$ cat config.mk
export PLATFORM = asap7
export DESIGN_NAME = rv_if_prefetch
export DESIGN_NICKNAME = d
export VERILOG_FILES = /design/src/rtl/rv_if_prefetch.sv
export SDC_FILE = /design/constraint.sdc
export NUM_CORES = 1
export LEC_CHECK = 0
export BUFFER_PORTS_ARGS = -buffer_cell BUFx2_ASAP7_75t_R
export CORE_ASPECT_RATIO = 1.75
export CORE_MARGIN = 1
export CORE_UTILIZATION = 50
export CORNER = BC
export DETAILED_ROUTE_END_ITERATION = 7
export PLACE_DENSITY_LB_ADDON = 0.3
export SLEW_MARGIN = 15
export SYNTH_ARGS = -nofsm -noshare
export SYNTH_HDL_FRONTEND = slang
export SYNTH_SLANG_ARGS = --single-unit
$ cat constraint.sdc
# times in ps, capacitances in fF
create_clock -name clk -period 440 [get_ports clk]
set_clock_uncertainty 20 [all_clocks]
set_input_delay 0 -clock clk [delete_from_list [all_inputs] [get_ports clk]]
set_output_delay 0 -clock clk [all_outputs]
set_load 2 [all_outputs]
$ cat src/rtl/rv_if_prefetch.sv
// Instruction-fetch front end: DEPTH-entry prefetch queue between a valid/ready imem and decode.
// Response-to-dec_valid is 1 cycle; issue stalls on full queue or redirect, stale responses are dropped.
module rv_if_prefetch #(
  parameter int unsigned     XLEN     = 32,
  parameter int unsigned     DEPTH    = 4,
  parameter logic [XLEN-1:0] RESET_PC = '0
) (
  input  logic                       clk,
  input  logic                       rst_n,
  output logic                       imem_req_valid,
  input  logic                       imem_req_ready,
  output logic [XLEN-1:0]            imem_req_addr,
  input  logic                       imem_rsp_valid,
  input  logic [31:0]                imem_rsp_data,
  input  logic                       redirect_valid,
  input  logic [XLEN-1:0]            redirect_pc,
  output logic                       dec_valid,
  input  logic                       dec_ready,
  output logic [XLEN-1:0]            dec_pc,
  output logic [31:0]                dec_instr,
  output logic [$clog2(DEPTH+1)-1:0] occupancy
);

  localparam int unsigned IW = $clog2(DEPTH);
  localparam int unsigned PW = IW + 1;
  localparam int unsigned CW = $clog2(2*DEPTH+1);
  localparam int unsigned OW = $clog2(DEPTH+1);

  logic [XLEN-1:0]  fetch_pc_q, fetch_pc_d;
  logic [PW-1:0]    alloc_q, alloc_d;
  logic [PW-1:0]    fill_q, fill_d;
  logic [PW-1:0]    head_q, head_d;
  logic [CW-1:0]    inflight_q, inflight_d;
  logic [CW-1:0]    drop_q, drop_d;
  logic [DEPTH-1:0] filled_q, filled_d;
  logic             run_q;
  logic [XLEN-1:0]  pc_q    [DEPTH];
  logic [31:0]      instr_q [DEPTH];

  logic [PW-1:0] occ;
  logic [IW-1:0] alloc_idx, fill_idx, head_idx;
  logic          issue, pop, rsp_fill;

  assign alloc_idx = alloc_q[IW-1:0];
  assign fill_idx  = fill_q[IW-1:0];
  assign head_idx  = head_q[IW-1:0];
  assign occ       = alloc_q - head_q;
  assign occupancy = OW'(occ);

  // run_q holds issue off during the cycle in which reset is released
  assign imem_req_valid = run_q && !redirect_valid && (occ < PW'(DEPTH));
  assign imem_req_addr  = fetch_pc_q;
  assign dec_valid      = filled_q[head_idx] && !redirect_valid;
  assign dec_pc         = pc_q[head_idx];
  assign dec_instr      = instr_q[head_idx];

  assign issue    = imem_req_valid && imem_req_ready;
  assign pop      = dec_valid && dec_ready;
  assign rsp_fill = imem_rsp_valid && !redirect_valid && (drop_q == '0);

  always_comb begin
    fetch_pc_d = fetch_pc_q;
    alloc_d    = alloc_q;
    fill_d     = fill_q;
    head_d     = head_q;
    drop_d     = drop_q;
    filled_d   = filled_q;
    inflight_d = inflight_q + CW'(issue) - CW'(imem_rsp_valid);
    if (redirect_valid) begin
      // everything still outstanding after this cycle belongs to the old stream
      fetch_pc_d = redirect_pc & {{(XLEN-2){1'b1}}, 2'b00};
      alloc_d    = '0;
      fill_d     = '0;
      head_d     = '0;
      filled_d   = '0;
      drop_d     = inflight_q - CW'(imem_rsp_valid);
    end else begin
      if (issue) begin
        fetch_pc_d          = fetch_pc_q + XLEN'(4);
        alloc_d             = alloc_q + PW'(1);
        filled_d[alloc_idx] = 1'b0;
      end
      if (imem_rsp_valid && (drop_q != '0)) begin
        drop_d = drop_q - CW'(1);
      end
      if (rsp_fill) begin
        fill_d             = fill_q + PW'(1);
        filled_d[fill_idx] = 1'b1;
      end
      if (pop) begin
        head_d             = head_q + PW'(1);
        filled_d[head_idx] = 1'b0;
      end
    end
  end

  always_ff @(posedge clk or negedge rst_n) begin
    if (!rst_n) begin
      fetch_pc_q <= RESET_PC;
      alloc_q    <= '0;
      fill_q     <= '0;
      head_q     <= '0;
      inflight_q <= '0;
      drop_q     <= '0;
      filled_q   <= '0;
      run_q      <= 1'b0;
    end else begin
      fetch_pc_q <= fetch_pc_d;
      alloc_q    <= alloc_d;
      fill_q     <= fill_d;
      head_q     <= head_d;
      inflight_q <= inflight_d;
      drop_q     <= drop_d;
      filled_q   <= filled_d;
      run_q      <= 1'b1;
    end
  end

  always_ff @(posedge clk or negedge rst_n) begin
    if (!rst_n) begin
      for (int i = 0; i < DEPTH; i++) begin
        pc_q[i]    <= '0;
        instr_q[i] <= '0;
      end
    end else begin
      if (issue) begin
        pc_q[alloc_idx] <= fetch_pc_q;
      end
      if (rsp_fill) begin
        instr_q[fill_idx] <= imem_rsp_data;
      end
    end
  end

  a_rsp_needs_inflight: assert property (@(posedge clk) disable iff (!rst_n)
    imem_rsp_valid |-> (inflight_q != '0));
  a_fill_behind_alloc: assert property (@(posedge clk) disable iff (!rst_n)
    PW'(alloc_q - fill_q) <= PW'(DEPTH));

endmodule

$ cat asap7_excerpts/config.mk
# Excerpt of asap7/config.mk
# The design's config.mk overrides what is set with ?=.
export DONT_USE_CELLS          = *x1p*_ASAP7* *xp*_ASAP7*
export DONT_USE_CELLS          += SDF* ICG*
export MIN_ROUTING_LAYER       ?= M2
export MIN_CLK_ROUTING_LAYER   ?= M4
export MAX_ROUTING_LAYER       ?= M7
$ cat asap7_excerpts/tech.lef
# Excerpt of asap7/lef/asap7_tech_1x_201209.lef
LAYER M2
  TYPE ROUTING ;
  DIRECTION HORIZONTAL ;
  WIDTH 0.018 ;
  PITCH 0.045 0.036 ;
END M2
LAYER M3
  TYPE ROUTING ;
  DIRECTION VERTICAL ;
  PITCH 0.036 ;
  WIDTH 0.018 ;
END M3
LAYER M4
  TYPE ROUTING ;
  DIRECTION HORIZONTAL ;
  PITCH 0.048 ;
  WIDTH 0.024 ;
END M4
LAYER M5
  TYPE ROUTING ;
  DIRECTION VERTICAL ;
  PITCH 0.048 ;
  WIDTH 0.024 ;
END M5
LAYER M6
  TYPE ROUTING ;
  DIRECTION HORIZONTAL ;
  PITCH 0.064 ;
  WIDTH 0.032 ;
END M6
LAYER M7
  TYPE ROUTING ;
  DIRECTION VERTICAL ;
  PITCH 0.064 ;
  WIDTH 0.032 ;
  TYPE ROUTING ;
  DIRECTION VERTICAL ;
END M7
# Excerpt of asap7/lef/asap7sc7p5t_28_R_1x_220121a.lef
SITE asap7sc7p5t
  CLASS CORE ;
  SIZE 0.054 BY 0.270 ;
END asap7sc7p5t
$ cat asap7_excerpts/setRC.tcl
# Excerpt of asap7/setRC.tcl
# kohm/um and fF/um, for estimates until the routed wires are extracted.
set_layer_rc -layer M2 -resistance 4.62311E-02 -capacitance 1.84542E-01
set_layer_rc -layer M3 -resistance 3.63251E-02 -capacitance 1.53955E-01
set_layer_rc -layer M4 -resistance 2.03083E-02 -capacitance 1.89434E-01
set_layer_rc -layer M5 -resistance 1.93005E-02 -capacitance 1.71593E-01
set_layer_rc -layer M6 -resistance 1.18619E-02 -capacitance 1.76146E-01
set_layer_rc -layer M7 -resistance 1.25311E-02 -capacitance 1.47030E-01
set_wire_rc -signal -resistance 3.23151E-02 -capacitance 1.73323E-01
set_wire_rc -clock -resistance 5.13971E-02 -capacitance 1.44549E-01
$ cat asap7_excerpts/cells.lib
/* Excerpt of the cell library that the flow read, with its values unchanged. It holds, for a
   selection of cell families, the type with the most instances after synthesis (run 1). Some cells
   of the worst setup path after layout (run 1) are included. Delay tables are given for some arcs
   of that path. Where several tables fit an arc's edges, the slowest sets its delay; tables that
   set no delay on this path are left out. The other tables are samples, cut to their first index
   points. All files have the units and conditions of the first. Other cells, attributes and tables
   are omitted. */
/* asap7/lib/NLDM/asap7sc7p5t_AO_RVT_FF_nldm_211120.lib.gz */
library (asap7sc7p5t_AO_RVT_FF_nldm_211120) {
  delay_model : table_lookup;
  capacitive_load_unit (1,ff);
  leakage_power_unit : "1pW";
  time_unit : "1ps";
  voltage_unit : "1V";
  nom_temperature : 0;
  nom_voltage : 0.77;
  operating_conditions (PVT_0P77V_0C) {
    process : 1;
    temperature : 0;
    voltage : 0.77;
  }
  lu_table_template (delay_template_7x7_x1) {
    variable_1 : input_net_transition;
    variable_2 : total_output_net_capacitance;
  }
  power_lut_template (power_template_7x7_x1) {
    variable_1 : input_transition_time;
    variable_2 : total_output_net_capacitance;
  }
  cell (AO21x1_ASAP7_75t_R) {
    area : 0.08748;
    leakage_power () {
      value : 82.0151;
    }
    pin (Y) {
      direction : output;
      function : "(A1 * A2) + (B)";
      max_capacitance : 46.08;
      timing () {
        related_pin : "B";
        timing_sense : positive_unate;
        timing_type : combinational;
        when : "(!A1 * A2)";
        cell_fall (delay_template_7x7_x1) {
          index_1 ("5, 10, 20, 40, 80, 160, 320");
          index_2 ("0.72, 1.44, 2.88, 5.76, 11.52, 23.04, 46.08");
          values ( \
            "14.9859, 17.1689, 20.9613, 27.8794, 41.2786, 67.9014, 121.083", \
            "16.1007, 18.2854, 22.0666, 28.9953, 42.4014, 69.0261, 122.209", \
            "18.1893, 20.3957, 24.1997, 31.1317, 44.5267, 71.1549, 124.335", \
            "21.4145, 23.7052, 27.5874, 34.5734, 48.0512, 74.688, 127.859", \
            "26.231, 28.6314, 32.6428, 39.769, 53.2913, 80.0352, 133.199", \
            "33.7709, 36.3984, 40.5847, 47.8101, 61.3779, 88.0961, 141.433", \
            "45.2899, 48.1824, 52.787, 60.49, 74.245, 101.124, 154.347" \
          );
        }
      }
      internal_power () {
        related_pin : "B";
        when : "(!A1 * !A2)";
        rise_power (power_template_7x7_x1) {
          index_1 ("5, 10");
          index_2 ("0.72, 1.44, 2.88");
          values ( \
            "0.124563, 0.130423, 0.135505", \
            "0.118582, 0.123404, 0.128664" \
          );
        }
      }
    }
    pin (A1) {
      direction : input;
      capacitance : 0.620008;
      rise_capacitance : 0.620008;
      fall_capacitance : 0.611597;
    }
    pin (A2) {
      direction : input;
      capacitance : 0.634173;
      rise_capacitance : 0.634173;
      fall_capacitance : 0.634001;
    }
    pin (B) {
      direction : input;
      capacitance : 0.634463;
      rise_capacitance : 0.626818;
      fall_capacitance : 0.634463;
    }
  }
}
/* asap7/lib/NLDM/asap7sc7p5t_INVBUF_RVT_FF_nldm_220122.lib.gz */
library (asap7sc7p5t_INVBUF_RVT_FF_nldm_211120) {
  lu_table_template (delay_template_7x7_x1) {
    variable_1 : input_net_transition;
    variable_2 : total_output_net_capacitance;
  }
  cell (BUFx6f_ASAP7_75t_R) {
    area : 0.1458;
    pin (Y) {
      direction : output;
      function : "A";
      max_capacitance : 184.32;
      timing () {
        related_pin : "A";
        timing_sense : positive_unate;
        timing_type : combinational;
        cell_fall (delay_template_7x7_x1) {
          index_1 ("5, 10, 20, 40, 80, 160, 320");
          index_2 ("2.88, 5.76, 11.52, 23.04, 46.08, 92.16, 184.32");
          values ( \
            "11.6621, 13.293, 16.0337, 20.8956, 30.1405, 48.369, 84.7359", \
            "13.3651, 14.9841, 17.745, 22.5971, 31.841, 50.0699, 86.4332", \
            "16.4406, 18.0847, 20.795, 25.6444, 34.9128, 53.1437, 89.5148", \
            "20.8547, 22.59, 25.426, 30.38, 39.6808, 57.9089, 94.2168", \
            "27.0463, 28.9333, 31.9833, 37.1106, 46.4456, 64.7215, 101.006", \
            "35.7222, 37.8226, 41.1084, 46.4533, 55.8543, 74.0139, 110.301", \
            "48.2373, 50.5824, 54.2681, 60.1279, 69.7688, 87.9994, 124.265" \
          );
        }
      }
    }
    pin (A) {
      direction : input;
      capacitance : 1.33316;
      rise_capacitance : 1.33316;
      fall_capacitance : 1.32962;
    }
  }
}
/* asap7/lib/NLDM/asap7sc7p5t_OA_RVT_FF_nldm_211120.lib.gz */
library (asap7sc7p5t_OA_RVT_FF_nldm_211120) {
  lu_table_template (delay_template_7x7_x1) {
    variable_1 : input_net_transition;
    variable_2 : total_output_net_capacitance;
  }
  cell (OA211x2_ASAP7_75t_R) {
    area : 0.11664;
    pin (Y) {
      direction : output;
      function : "(A1 * B * C) + (A2 * B * C)";
      max_capacitance : 92.16;
      timing () {
        related_pin : "A2";
        timing_sense : positive_unate;
        timing_type : combinational;
        cell_fall (delay_template_7x7_x1) {
          index_1 ("5, 10, 20, 40, 80, 160, 320");
          index_2 ("1.44, 2.88, 5.76, 11.52, 23.04, 46.08, 92.16");
          values ( \
            "22.2619, 25.0591, 29.6048, 37.3094, 51.3001, 78.3218, 131.979", \
            "23.5575, 26.3436, 30.8953, 38.6125, 52.609, 79.6357, 133.335", \
            "26.6167, 29.4031, 33.9049, 41.622, 55.6125, 82.6471, 136.315", \
            "32.2548, 35.0184, 39.5436, 47.3294, 61.2242, 88.2751, 141.917", \
            "40.6716, 43.6046, 48.3554, 56.2732, 70.4795, 97.5142, 151.143", \
            "52.8442, 56.0481, 61.1071, 69.2472, 83.2346, 110.642, 164.012", \
            "70.808, 74.3536, 79.8881, 88.4913, 102.952, 129.892, 183.625" \
          );
        }
      }
    }
    pin (A1) {
      direction : input;
      capacitance : 0.541166;
      rise_capacitance : 0.536639;
      fall_capacitance : 0.541166;
    }
    pin (A2) {
      direction : input;
      capacitance : 0.570419;
      rise_capacitance : 0.570067;
      fall_capacitance : 0.570419;
    }
    pin (B) {
      direction : input;
      capacitance : 0.437017;
      rise_capacitance : 0.437017;
      fall_capacitance : 0.430291;
    }
    pin (C) {
      direction : input;
      capacitance : 0.447261;
      rise_capacitance : 0.447261;
      fall_capacitance : 0.439142;
    }
  }
}
/* asap7/lib/NLDM/asap7sc7p5t_SIMPLE_RVT_FF_nldm_211120.lib.gz */
library (asap7sc7p5t_SIMPLE_RVT_FF_nldm_250407) {
  cell (NAND2x1_ASAP7_75t_R) {
    area : 0.08748;
    cell_leakage_power : 73.0228;
    leakage_power () {
      value : 73.0228;
    }
    pin (Y) {
      direction : output;
      function : "(!A) + (!B)";
      max_capacitance : 46.08;
    }
    pin (A) {
      direction : input;
      capacitance : 1.07898;
      rise_capacitance : 1.07898;
      fall_capacitance : 1.04531;
    }
    pin (B) {
      direction : input;
      capacitance : 1.08055;
      rise_capacitance : 1.07894;
      fall_capacitance : 1.08055;
    }
  }
}
/* asap7/lib/NLDM/asap7sc7p5t_SEQ_RVT_FF_nldm_220123.lib */
library (asap7sc7p5t_SEQ_RVT_FF_nldm_220123) {
  power_lut_template (passive_power_template_7x1) {
    variable_1 : input_transition_time;
  }
  cell (DFFASRHQNx1_ASAP7_75t_R) {
    area : 0.37908;
    leakage_power () {
      value : 190.671;
    }
    pin (QN) {
      direction : output;
      function : "IQN";
      max_capacitance : 46.08;
    }
    pin (CLK) {
      direction : input;
      capacitance : 0.503152;
      rise_capacitance : 0.503152;
      fall_capacitance : 0.502958;
      internal_power () {
        when : "(!D * !RESETN * !SETN * !QN)";
        rise_power (passive_power_template_7x1) {
          index_1 ("5, 10, 20");
          values ( \
            "0.3345, 0.32966, 0.324972" \
          );
        }
      }
    }
    pin (D) {
      direction : input;
      capacitance : 0.623429;
      rise_capacitance : 0.623429;
      fall_capacitance : 0.620511;
    }
    pin (RESETN) {
      direction : input;
      capacitance : 0.802909;
      rise_capacitance : 0.802909;
      fall_capacitance : 0.800303;
    }
    pin (SETN) {
      direction : input;
      capacitance : 1.16446;
      rise_capacitance : 1.16211;
      fall_capacitance : 1.16446;
    }
    ff (IQN,IQNN) {
      clear : "!SETN";
      clocked_on : "CLK";
      next_state : "!D";
      preset : "!RESETN";
    }
  }
}
# Word level (Yosys, flattened, before mapping)
# Cells that the tools add are included.
[totals]
register_bits = 310
latchBits = 0
ram_bits = 0
romBits = 0
inputBits = 70
output_inout_bits = 101
elab_cells = 101
n_memories = 0
[classes]
addsub = 9
n_mul = 0
div = 0
order_cmp = 12
eq_ne = 0
n_shift = 0
muxes = 36
n_bitwise = 8
n_reduce_logical = 20
[ops]
columns = ["cell", "n"]
rows = [
  ["bitwise mux 128 bit", 2],
  ["2-to-1 mux 32 bit", 8],
  ["binary-select mux 32 bit (select 2 bit)", 2],
  ["demux 32 bit (select 2 bit)", 2],
  ["adder 32 x 3 -> 32 bit (second input constant)", 1],
  ["2-to-1 mux 4 bit", 8],
  ["2-to-1 mux 3 bit", 6],
  ["logical AND 1 bit", 13],
  ["adder 3 x 1 -> 3 bit (second input constant)", 3],
  [">= comparator 3 bit (second input constant)", 3],
  ["less-than comparator 2 x 3 -> 1 bit (second input constant)", 3],
  ["NOT 2 -> 3 bit", 3],
  ["bitwise AND 4 bit", 2],
  ["NOT 4 bit", 2],
  ["nonzero test 2 bit", 4],
  ["subtractor 4 x 1 -> 4 bit", 2],
  ["demux 1 bit (select 2 bit)", 3],
  [">= comparator 2 x 1 -> 1 bit (second input constant)", 3],
  ["less-than comparator 3 x 1 -> 1 bit (second input constant)", 2],
  ["adder 4 x 1 -> 4 bit", 1],
  ["logical NOT 4 bit", 1],
  ["2-to-1 mux 1 bit", 4],
  ["bitwise OR 4 bit", 1],
  ["nonzero test 4 bit", 1],
  ["5 further kinds", 5],
]

# Longest topological paths before layout
# Gate-level depths: netlist (run 1).
[logic_depth]
depth_word = 14
mapped_depth = 14
ltp_nobuf = 11

# Least setup slack after synthesis (run 1)
# No wires, ideal clock.
[synth_path]
path_kind = "register to register"
startpoint = "register head_q[1]"
endpoint = "register inflight_q[2]"
setup_ps = 14.7
t_arrival_ps = 335.5
required_time_ps = 405.3
path_slack_ps = 69.8
stages_incl_launch_ff = 14
path_buffers = 3
synth_period_minus_slack_ps = 370.2
path_cell_list = "DFFASRHQNx1 INVx1 BUFx2 BUFx2 FAx1 XNOR2x2 XNOR2x2 AND2x2 BUFx2 XNOR2x2 OR2x2 FAx1 XNOR2x2 XNOR2x2"
[synth_via]
elab_chain_cells = 6
[synth_rtl]
columns = ["element", "line_no", "text"]
rows = [
  ["from (decl)", "32", "logic [PW-1:0] head_q, head_d;"],
  ["from (signal assigned)", "102", "head_q <= '0;"],
  ["from (signal assigned)", "111", "head_q <= head_d;"],
  ["subtractor 3 bit", "47", "assign occ = alloc_q - head_q;"],
  ["less-than comparator 3 bit", "51", "assign imem_req_valid = run_q && !redirect_valid && (occ < PW'(DEPTH));"],
  ["logical AND 1 bit", "51", ""],
  ["logical AND 1 bit", "57", "assign issue = imem_req_valid && imem_req_ready;"],
  ["adder 4 x 1 -> 4 bit", "68", "inflight_d = inflight_q + CW'(issue) - CW'(imem_rsp_valid);"],
  ["subtractor 4 x 1 -> 4 bit", "68", ""],
  ["via inflight_d[2]", "33", "logic [CW-1:0] inflight_q, inflight_d;"],
  ["to (signal assigned)", "112", "inflight_q <= inflight_d;"],
  ["to (decl)", "33", ""],
]
# The timed path passes the listed nets, and every way through them passes these cells.
# A chain may end at the register's enable or synchronous reset.

# Worst setup path in the final report (run 1)
[layout_path]
startpoint = "register head_q[1]"
endpoint = "output dec_pc[3]"
[layout_via]
elab_chain_cells = 4
[layout_rtl]
columns = ["element", "line_no", "text"]
rows = [
  ["NOT 2 -> 3 bit (implied by the code)", "54", "assign dec_pc = pc_q[head_idx];"],
  ["binary-select mux 32 bit (select 2 bit)", "54", ""],
  ["2-to-1 mux 32 bit (implied by the code) (2 in series)", "54", ""],
  ["to (decl)", "19", "output logic [XLEN-1:0] dec_pc,"],
]
# Every way passes these cells. The select of a mux whose other input is x is not followed.

# Use of the excerpt's cells after synthesis (run 1)
[synth_cells_by_type]
columns = ["lib_cell", "n", "area_um2"]
rows = [
  ["DFFASRHQNx1", 299, 113.345],
  ["AO21x1", 194, 16.971],
  ["NAND2x1", 133, 11.635],
  ["OA211x2", 72, 8.398],
  ["BUFx6f", 6, 0.875],
  ["types not in the excerpt (32)", 891, 80.875],
  ["total", 1595, 232.099],
]

# Slew, load and delay along the final worst setup path (run 1)
# Extracted parasitics: loads include the wires, and delays are computed at the effective capacitance, not at the whole load.
[layout_launch]
path_kind = "register to output"
launch_clk_at_ps = 63.7
[layout_arcs]
columns = ["lib_cell", "arc", "edge_in_out", "input_wire_delay_ps", "input_transition_ps", "fanout", "load_cap_fF", "cell_delay_ps", "t_out_ps"]
rows = [
  ["DFFASRHQNx1", "CLK->QN", "rise->fall", 0.0, 13.7, 2, 2.23, 46.4, 110.1],
  ["BUFx3", "A->Y", "fall->fall", 0.1, 23.8, 76, 69.12, 60.1, 170.3],
  ["BUFx6f", "A->Y", "fall->fall", 6.9, 134.9, 117, 108.84, 50.6, 227.8],
  ["OA211x2", "A2->Y", "fall->fall", 73.1, 240.4, 1, 0.69, 60.1, 361.0],
  ["AO21x1", "B->Y", "fall->fall", 0.1, 14.4, 1, 1.29, 18.7, 379.8],
  ["BUFx2", "A->Y", "fall->fall", 0.3, 12.4, 1, 2.12, 16.8, 396.8],
]
[layout_capture]
t_arrival_ps = 397.0
required_time_ps = 420.0
path_slack_ps = 23.0

==> impl_metrics.tcl, run 1 <==
set metrics [dict create \
    slowest_delay_ps 60 \
    leakage_nw 167 \
    routabilityCongestion 0.564 \
    rows 105 \
    synthCells 1595 \
    path_class "reg2out" \
    root_buffer "BUFx8" \
    grt_pass1_vias 17200 \
    cp_slowest_cell "OA211x2" \
    crit_path_max_fanout 117 \
    die_h_microns 30.5 \
    port_buffers 164 \
    grt_max_degree 129 \
    ir_drop_v 0.00636 \
    fin_nets 2533 \
    synth_most_common_cell "DFFASRHQNx1" \
    reg2reg_from "alloc_q[0]" \
    layoutNonFillerInstCount 2677 \
    drtAntennaViolNets 0 \
    netlist_top_cells_count "299 x DFFASRHQNx1, 194 x AO21x1, 133 x NAND2x1" \
    hold_class "in2async" \
    cts_setup_buffers 0 \
    fmax_ghz 2.40 \
    tightest_slew_ps 250 \
    crit_buf_inv 3 \
    period_needed_ps 417 \
    cts.sinks 299 \
    syn-cell-area_sq_um 232 \
    cp.depth 5 \
    core_area_sq_um 461 \
    grt_pass1_wl_microns 8830 \
    grt_usage_pct 11.9 \
    wl_microns 5710 \
    hold_viol 0 \
    slew_viol_final 0 \
    cts_tree "built" \
    grt-ovfl-total 0 \
    wl_m4_microns 662 \
    cp.arrival_ps 397 \
    dp_hpwl_microns 3260 \
    via_per_inst 6.94 \
    r2r_cells 10 \
    yosysWarnings 1 \
    maxCapViolCount 0 \
    setup_ws_ps 23.0 \
    relSlewSlack_pct 21.8 \
    critPathTopFamily "buffers and inverters" \
    dieWidth_microns 18.3 \
    critPathLaunch "head_q[1]" \
    area_delta_synth_final_pct 28.2 \
    post-route-util_pct 64.6 \
    synth_top_area_cell "DFFASRHQNx1" \
    holdWs_ps 0.839 \
    drc 0 \
    avgRoutedWirePerCell_microns 2.13 \
    ios 171 \
    syn_area_per_cell_sq_um 0.146 \
    synth_top_area_share_pct 48.8 \
    crit_chain "BUFx3 > BUFx6f > OA211x2 > AO21x1 > BUFx2" \
    place_ws_ps 100 \
    crit_required_ps 420 \
    grt_setup_unrepaired "no" \
    ctsHoldBuffers 439 \
    synth_area_leaders "DFFASRHQNx1 49%, AO21x1 7.3%, NAND2x1 5.0%, AOI21x1 4.7%, NOR2x1 4.4%" \
    drive_above_1_share_pct 42.6 \
    r2r_slack_ps 91 \
    firstDrtPassIters 5 \
    async_reset_ff_share_pct 100 \
    yosysSeqAreaShare_pct 48.8 \
    clk_pin_slew_worst_paths_ps 17 \
    cp-start-kind "flip-flop" \
    clk-insertion-delay-late_ps 67 \
    fin_crit_sh_pct 94.8 \
    ys.flop_type "DFFASRHQNx1" \
    synth.distinct_cells 37 \
    clockBufferDepth 3 \
    r2r-end "imem_req_addr[19]" \
    power.density_nw_per_um2 9740 \
    numCtsBuffers 16 \
    start_util_pct 50.4 \
    setup_tns_ps 0 \
    vias 18600 \
    ys_ff_latch 299 \
    drt-initial-drc-count 523 \
    status "finished clean" \
    crit_path_end_kind "primary output" \
    finalSetupViolCount 0 \
    route.m3.wl_microns 3140 \
    dieArea_sq_um 558 \
    crit_end "dec_pc[3]" \
    wl_m2_microns 1790 \
    diodes 0 \
    h-tree-depth 1 \
    place_inst 2165 \
]
kinds of logic (layout without fill, tap and decap cells):
kind of cell             after synthesis  in the layout  share of synthesized area, %
AND/OR/NAND/NOR                      497            497                          19.0
other                                  2            304                        0.0377
XOR/XNOR                              20             20                          1.39
adder cells (fa/ha/maj)                2              2                         0.176
flip-flops                           299            299                          48.8
AO/OA/AOI/OAI                        526            526                          23.8
buffers and inverters                249            819                          6.79
per-layer routing:
layer	up-vias	share of wire [%]	track usage [%]
M4	101	12	1.91
M6	0	0.070	0
M3	1491	55	27.4
M1	6715	-	-
M7	-	0	0
M5	2	1.9	1.86
M2	10300	31	26.3
how the worst min path moves through the flow:
| stage | start | end | slack, ps |
|---|---|---|---|
| after detailed placement | imem_rsp_data[26] | instr_q[26] | -1 |
| after global routing | redirect_pc[15] | imem_req_addr[15] | 0.6 |
| after floorplan | rst_n | alloc_q[0] | -37 |
| after global placement | imem_rsp_data[8] | instr_q[104] | -2 |
| after CTS | redirect_pc[8] | imem_req_addr[8] | -35 |
| final | rst_n | inflight_q[3] | 0.8 |
registers in the layout, summed over array words and instances (netlist names), 3 cells and up:
name and count:
alloc_q 3, inflight_q 4, instr_q 128, filled_q 4, pc_q 120, drop_q 4
imem_req_addr 30, head_q 3
layout by cell type, fill, tap and decap left out, drive strengths merged:
cell type,count
AND3,17
OR2,72
NOR2,117
OR5,4
AO222,1
OR4,14
OR3,26
XOR2,3
OA21,70
OAI21,66
AOI21,93
NAND2,133
AND4,8
TIEHI,300
AND5,1
AOI211,3
FA,2
AO22,3
OAI22,1
NOR3,1
DFFASRHQN,299
BUF,702
AO32,15
CKINVDC,1
AND2,104
TIELO,4
INV,116
OA211,72
AO21,194
XNOR2,17
AO221,8
cell type report:
class | count | area, sq um
inverters | 112 | 4.91
well taps | 210 | 6.12
fillers | 2113 | 163
repair buffers | 683 | 50.9
clock buffers | 19 | 5.32
tie cells | 304 | 13.3
flip-flops and latches | 299 | 113
multi-input cells | 1045 | 103
clock inverters | 5 | 0.671
through the flow:
step,power (mW),cell area (sq um)
floorplan,1.85,245
global placement,2.04,256
detailed placement,2.06,256
CTS,2.88,294
global route,2.98,298
finish,2.90,298
tightest hold or removal path: cells and delay by family:
| kind | cells | cell delay [ps] |
|---|---|---|
| buf+inv | 7 | 106 |
report_power, final:
part	internal (mW)	total (mW)	switching [mW]	leakage, nW
logic	0.512	0.898	0.386	125
registers	1.11	1.30	0.181	36.6
clock network	0.348	0.706	0.358	5.64
total	1.97	2.90	0.925	167
Power figures use the tool's default switching activity.
==> run 2, diff against run 1 <==
- CTS_BUF_LIST: default -> BUFx8_ASAP7_75t_R
==> run 2 against run 1 <==
Non-clock buffer count is 11 higher. Largest power group unchanged. Highest routed layer is now M5. Critical path type unchanged. Worst hold slack better by 0.54 ps. Clock power grew 3.3%. Combinational power grew 1%. Critical path depth is the same. Register-to-register slack about the same. First-iteration DRC count is 3.4% lower. Sequential share of layout area fell by 0.24 points. Count of clock-buffer cells in the layout increased by 16. Die area stayed put. Global-route usage increased by 0.16 points. Final cell count up 1.5%.
==> impl_metrics.tcl, run 2 (synthesized netlist as in run 1, its figures left out) <==
set metrics [dict create \
    status "finished clean" \
    r2r_slack_ps 91 \
    cp.arrival_ps 416 \
    path_class "reg2out" \
    diodes 0 \
    power_frac_seq_pct 44.2 \
    final_area_sq_um 300 \
    reg2reg_from "alloc_q[0]" \
    wl_m4_microns 683 \
    dp_hpwl_microns 3260 \
    m3_usage_pct 27.8 \
    grt-ovfl-total 0 \
    vias 18700 \
    fillers 2102 \
    layout_common_cells "661 x BUFx2, 300 x TIEHIx1, 299 x DFFASRHQNx1, 194 x AO21x1, 132 x NAND2x1" \
    crit_required_ps 420 \
    pwr-share-comb_pct 31.0 \
    rows 105 \
    leakage_nw 168 \
    relSlewSlack_pct 20.2 \
    cp-start-kind "flip-flop" \
    finalSetupViolCount 0 \
    hold_viol 0 \
    period_needed_ps 436 \
    area_delta_synth_final_pct 29.0 \
    grtUsagem4_pct 2.23 \
    cts.sinks 299 \
    final_common_cell "BUFx2" \
    dieWidth_microns 18.3 \
    hold_path_depth 8 \
    via_per_inst 6.89 \
    pwr-share-clk_pct 24.8 \
    die_h_microns 30.5 \
    grt_usage_pct 12.1 \
    dieArea_sq_um 558 \
    total_power_mw 2.94 \
    fin_crit_sh_pct 99.1 \
    layoutNonFillerInstCount 2718 \
    route.m3.wl_microns 3180 \
    r2r-end "imem_req_addr[19]" \
    power.internal_mw 2.01 \
    drc 0 \
    crit_path_max_fanout 117 \
    h-tree-depth 1 \
    clockBufferDepth 3 \
    slew_viol_final 0 \
    globalRoutem2Util_pct 26.1 \
    firstDrtPassIters 4 \
    largest_reg_flops 128 \
    cts_setup_buffers 0 \
    routabilityCongestion 0.564 \
    busiest_layer "M3" \
    grt_max_degree 129 \
    place_inst 2165 \
    drt-initial-drc-count 505 \
    fin_nets 2559 \
    min_from "redirect_pc[20]" \
    fmax_ghz 2.29 \
    p_sw_share_pct 31.7 \
    setup_tns_ps 0 \
    grt_setup_unrepaired "no" \
    start_util_pct 50.4 \
    drtAntennaViolNets 0 \
    holdPathEnd "imem_req_addr[20]" \
    clk-insertion-delay-late_ps 66 \
    drive_above_1_share_pct 43.0 \
    r2r_cells 10 \
    tightest_slew_ps 255 \
    grt_pass1_wl_microns 8940 \
    avgRoutedWirePerCell_microns 2.13 \
    hold_class "in2reg" \
    maxCapViolCount 0 \
    core_area_sq_um 461 \
    numCtsBuffers 31 \
    port_buffers 164 \
    place_ws_ps 100 \
    cts_tree "built" \
    power.density_nw_per_um2 9810 \
    register_area_sq_um 113 \
    root_buffer "BUFx8" \
    clk_pin_slew_worst_paths_ps 13 \
    grt_pass1_vias 17400 \
    setup_ws_ps 3.80 \
    switching_power_mw 0.931 \
    wl_m2_microns 1800 \
    crit_path_end_kind "primary output" \
    ir_drop_v 0.00577 \
    wl_microns 5780 \
    ios 171 \
    multiInputGateArea_sq_um 103 \
    dpl-instance-area_sq_um 256 \
    largest-register "instr_q" \
]
[run 2: cell count changes in the layout (fill, tap and decap cells not counted)]
cell          change
BUFx2            +10
BUFx16f          -14
INVx5             -1
BUFx12            -1
INVx1            +13
CKINVDCx6p67      -1
BUFx8            +32
INVx3             -1
INVx2             +4
[run 2: timing repair]
action / 4_1_cts / 5_1_grt
hold buffers: 447 / 52
setup endpoints to repair: 0 / 0
hold endpoints to repair: 328 / 26
[run 2: worst max-delay path by stage]
stage | endpoint | cells past startpoint | startpoint | slack (ps)
after CTS | dec_pc[2] | 6 | head_q[1] | 55
final | dec_pc[3] | 5 | head_q[1] | 4
after floorplan | inflight_q[2] | 13 | head_q[1] | 70
after global routing | dec_pc[3] | 5 | head_q[1] | 10
after global placement | inflight_q[2] | 9 | alloc_q[0] | 102
after detailed placement | inflight_q[2] | 9 | alloc_q[0] | 100
[run 2: final cells by class]
class,count,share of cell area [%]
multi-input combinational,1045,34.4
sequential,299,37.8
tap,210,2.04
inverter,112,1.64
clock buffer,35,2.04
clock inverter,19,0.316
timing repair buffer,694,17.3
tie,304,4.44
[run 2: worst max-delay path, cell delays in order, from the launching register on]
cell         delay, ps
DFFASRHQNx1         46
BUFx3               44
BUFx6f              56
OA211x2             58
AO21x1              19
BUFx2               17
[run 2: through the flow]
step / util, % / hold WS [ps]
global route: 65.0 / 1.07
global placement: 55.5 / -1.56
floorplan: - / -36.9
CTS: 64.2 / -35.3
detailed placement: 55.5 / -1.22
finish: 65.0 / 1.38
[run 2: metal layers]
metal | share of wire (%) | vias to the layer above
M1 | - | 6783
M2 | 31 | 10300
M3 | 55 | 1474
M4 | 12 | 122
M5 | 2.0 | 0
M6 | 0 | 0
M7 | 0 | -
[run 2: power groups by stage]
| stage | logic, mW | registers, mW | clock network [mW] |
|---|---|---|---|
| 2_1_floorplan | 0.568 | 1.28 | 0 |
| 3_3_place_gp | 0.731 | 1.31 | 0 |
| 3_5_place_dp | 0.738 | 1.32 | 0 |
| 4_1_cts | 0.888 | 1.30 | 0.734 |
| 5_1_grt | 0.951 | 1.31 | 0.763 |
| 6_report | 0.910 | 1.30 | 0.729 |
==> run 3, diff against run 2 <==
- ABC_AREA: default -> 1
==> run 3 against run 2 <==
First-iteration DRC count down 34%. Synthesized area grew 3.6%. Core utilization shrank 0.63 points. Synthesized cell count rose by 8.2%. Critical path type is now reg2reg. Routed wire length is 3.9% lower. Clock power up 12%. Sequential share of layout area decreased by 0.96 points. Worst hold slack improved by 1.9 ps. Maximum frequency grew 20%. Register-to-register slack got worse by 14 ps.
==> impl_metrics.tcl, run 3 <==
set metrics [dict create \
    layout_common_cells "608 x BUFx2, 360 x INVx1, 300 x TIEHIx1, 299 x DFFASRHQNx1, 286 x NAND2x1" \
    grt_pass1_wl_microns 8930 \
    via_per_inst 6.46 \
    crit_path_end_kind "flip-flop" \
    hold_class "in2async" \
    wl_microns 5550 \
    core_area_sq_um 477 \
    drc 0 \
    cp_slowest_cell "DFFASRHQNx1" \
    yosysWarnings 1 \
    firstDrtPassIters 4 \
    async_reset_ff_share_pct 100 \
    ys_ff_latch 299 \
    largest-register "instr_q" \
    grt_max_degree 100 \
    relSlewSlack_pct 13.4 \
    post-route-util_pct 64.4 \
    syn_area_per_cell_sq_um 0.139 \
    clk_pin_slew_worst_paths_ps 12 \
    cts_tree "built" \
    rows 107 \
    status "finished clean" \
    crit_top_cell "NAND2x2" \
    slew_viol_final 0 \
    final_common_cell "BUFx2" \
    leakage_nw 144 \
    crit_path_max_fanout 60 \
    die_h_microns 31.0 \
    synthCells 1726 \
    final_area_sq_um 307 \
    largest_reg_flops 128 \
    area_delta_synth_final_pct 27.8 \
    fin_nets 2651 \
    crit_chain "INVx1 > NOR2x1 > FAx1 > XOR2x1 > XOR2x2 > NAND2x2 > NOR2x2 > NAND2x2 > BUFx24 > NAND2x1 > OAI21x1" \
    pwr-share-comb_pct 41.1 \
    drt-initial-drc-count 335 \
    wl_m2_microns 1760 \
    dieWidth_microns 18.6 \
    path_class "reg2reg" \
    synth_area_leaders "DFFASRHQNx1 47%, OAI21x1 13%, NAND2x1 11%, INVx1 6.4%, AO221x1 3.8%" \
    switching_power_mw 1.26 \
    clk-insertion-delay-late_ps 62 \
    ios 171 \
    maxCapViolCount 0 \
    period_needed_ps 364 \
    grt_setup_unrepaired "no" \
    numCtsBuffers 34 \
    yosysSeqAreaShare_pct 47.2 \
    start_util_pct 50.3 \
    syn-cell-area_sq_um 240 \
    fmax_ghz 2.75 \
    fin_crit_sh_pct 82.7 \
    dp_hpwl_microns 3330 \
    drtAntennaViolNets 0 \
    synth_most_common_cell "INVx1" \
    slowest_delay_ps 58 \
    finalSetupViolCount 0 \
    fillers 2191 \
    avgRoutedWirePerCell_microns 1.97 \
    dpl-instance-area_sq_um 266 \
    grt_pass1_vias 17700 \
    cp.arrival_ps 397 \
    ir_drop_v 0.00517 \
    grt_usage_pct 11.8 \
    synth_top_area_share_pct 47.2 \
    register_area_sq_um 113 \
    wl_m4_microns 521 \
    pwr-share-clk_pct 24.5 \
    power.density_nw_per_um2 10900 \
    cts_setup_buffers 0 \
    multiInputGateArea_sq_um 102 \
    grt-ovfl-total 0 \
    crit_required_ps 473 \
    drive_above_1_share_pct 29.3 \
    routabilityCongestion 0.543 \
    power_frac_seq_pct 34.4 \
    tightest_slew_ps 277 \
    synth.distinct_cells 31 \
    vias 18200 \
    dr.max_layer_used "M5" \
    h-tree-depth 2 \
    diodes 0 \
    critPathTopFamily "simple AND/OR/NAND/NOR gates" \
    setup_tns_ps 0 \
    dieArea_sq_um 576 \
    ys.flop_type "DFFASRHQNx1" \
    crit_buf_inv 2 \
    root_buffer "BUFx8" \
    synth_top_area_cell "DFFASRHQNx1" \
    p_sw_share_pct 37.7 \
    cp-start-kind "flip-flop" \
    port_buffers 164 \
    cts.sinks 299 \
    power.internal_mw 2.08 \
    route.m3.wl_microns 3140 \
    hold_viol 0 \
    clockBufferDepth 3 \
    ctsHoldBuffers 446 \
    netlist_top_cells_count "350 x INVx1, 299 x DFFASRHQNx1, 290 x NAND2x1" \
]
run 3: cell count changes after synthesis, moves of 26 or more:
| cell | delta |
|---|---|
| AO22x1 | +59 |
| INVx1 | +238 |
| NOR2x1 | -32 |
| OA211x2 | -72 |
| OA21x2 | -61 |
| AO221x1 | +55 |
| AOI21x1 | -65 |
| OAI21x1 | +193 |
| AND2x2 | -75 |
| OR3x1 | -26 |
| AO21x1 | -140 |
| OR2x2 | -70 |
| NAND2x1 | +157 |
run 3: per-layer routing:
metal | vias up | track usage, %
M7 | - | 0
M6 | 0 | 0
M5 | 0 | 2.28
M4 | 137 | 2.49
M3 | 1073 | 27.9
M2 | 10200 | 24.3
M1 | 6821 | -
run 3: path summary, 6_finish.rpt:
check                                       from          end  slack [ps]  cells past startpoint
worst max-delay path                  alloc_q[0]     pc_q[72]          76                     11
worst min-delay path                       rst_n     pc_q[42]           3                      7
worst max register to register        alloc_q[0]     pc_q[72]          76                     11
worst min register to register         drop_q[1]    drop_q[1]          22                      1
max in group asynchronous                  rst_n  instr_q[33]         287                      8
min in group clk                imem_rsp_data[3]   instr_q[3]           6                      9
run 3: cells by family (layout without fill, tap and decap cells):
group,Yosys count,in the layout,synth area share (%)
AND/OR/NAND/NOR,443,443,16.8
flip-flops,299,299,47.2
other,2,304,0.0364
AO/OA/AOI/OAI,482,482,23.9
buffers and inverters,478,1050,10.5
adder cells (fa/ha/maj),2,2,0.170
XOR/XNOR,20,20,1.34
run 3: through the flow:
step / power, mW / std cells / worst slack [ps] / hold slack [ps]
3_3_place_gp: 2.40 / 2311 / 107 / -5.64
5_1_grt: 3.46 / 2814 / 72.7 / 3.02
6_report: 3.34 / 2814 / 76.2 / 3.29
4_1_cts: 3.34 / 2814 / 92.8 / 0.318
2_1_floorplan: 2.10 / 2028 / 144 / -36.9
3_5_place_dp: 2.41 / 2311 / 103 / -5.18
run 3: area by class of cell:
cell class / instances / area share [%]
Sequential cell: 299 / 36.9
Multi-Input combinational cell: 947 / 33.2
Timing Repair Buffer: 642 / 15.9
Inverter: 351 / 5.00
Tie cell: 304 / 4.33
Clock buffer: 44 / 2.51
Tap cell: 214 / 2.03
Clock inverter: 13 / 0.209
run 3: tightest hold or removal path, stage by stage:
cell and delay [ps]:
BUFx2 10, BUFx2 12, BUFx2 12, BUFx2 12
BUFx6f 10, BUFx2 18, BUFx6f 30
run 3: power groups by stage:
| stage | sequential [mW] | clock (mW) | combinational (mW) |
|---|---|---|---|
| after floorplan | 1.10 | 0 | 1.00 |
| after global placement | 1.16 | 0 | 1.24 |
| after detailed placement | 1.17 | 0 | 1.25 |
| after CTS | 1.15 | 0.827 | 1.37 |
| after global routing | 1.16 | 0.860 | 1.44 |
| final | 1.15 | 0.818 | 1.37 |
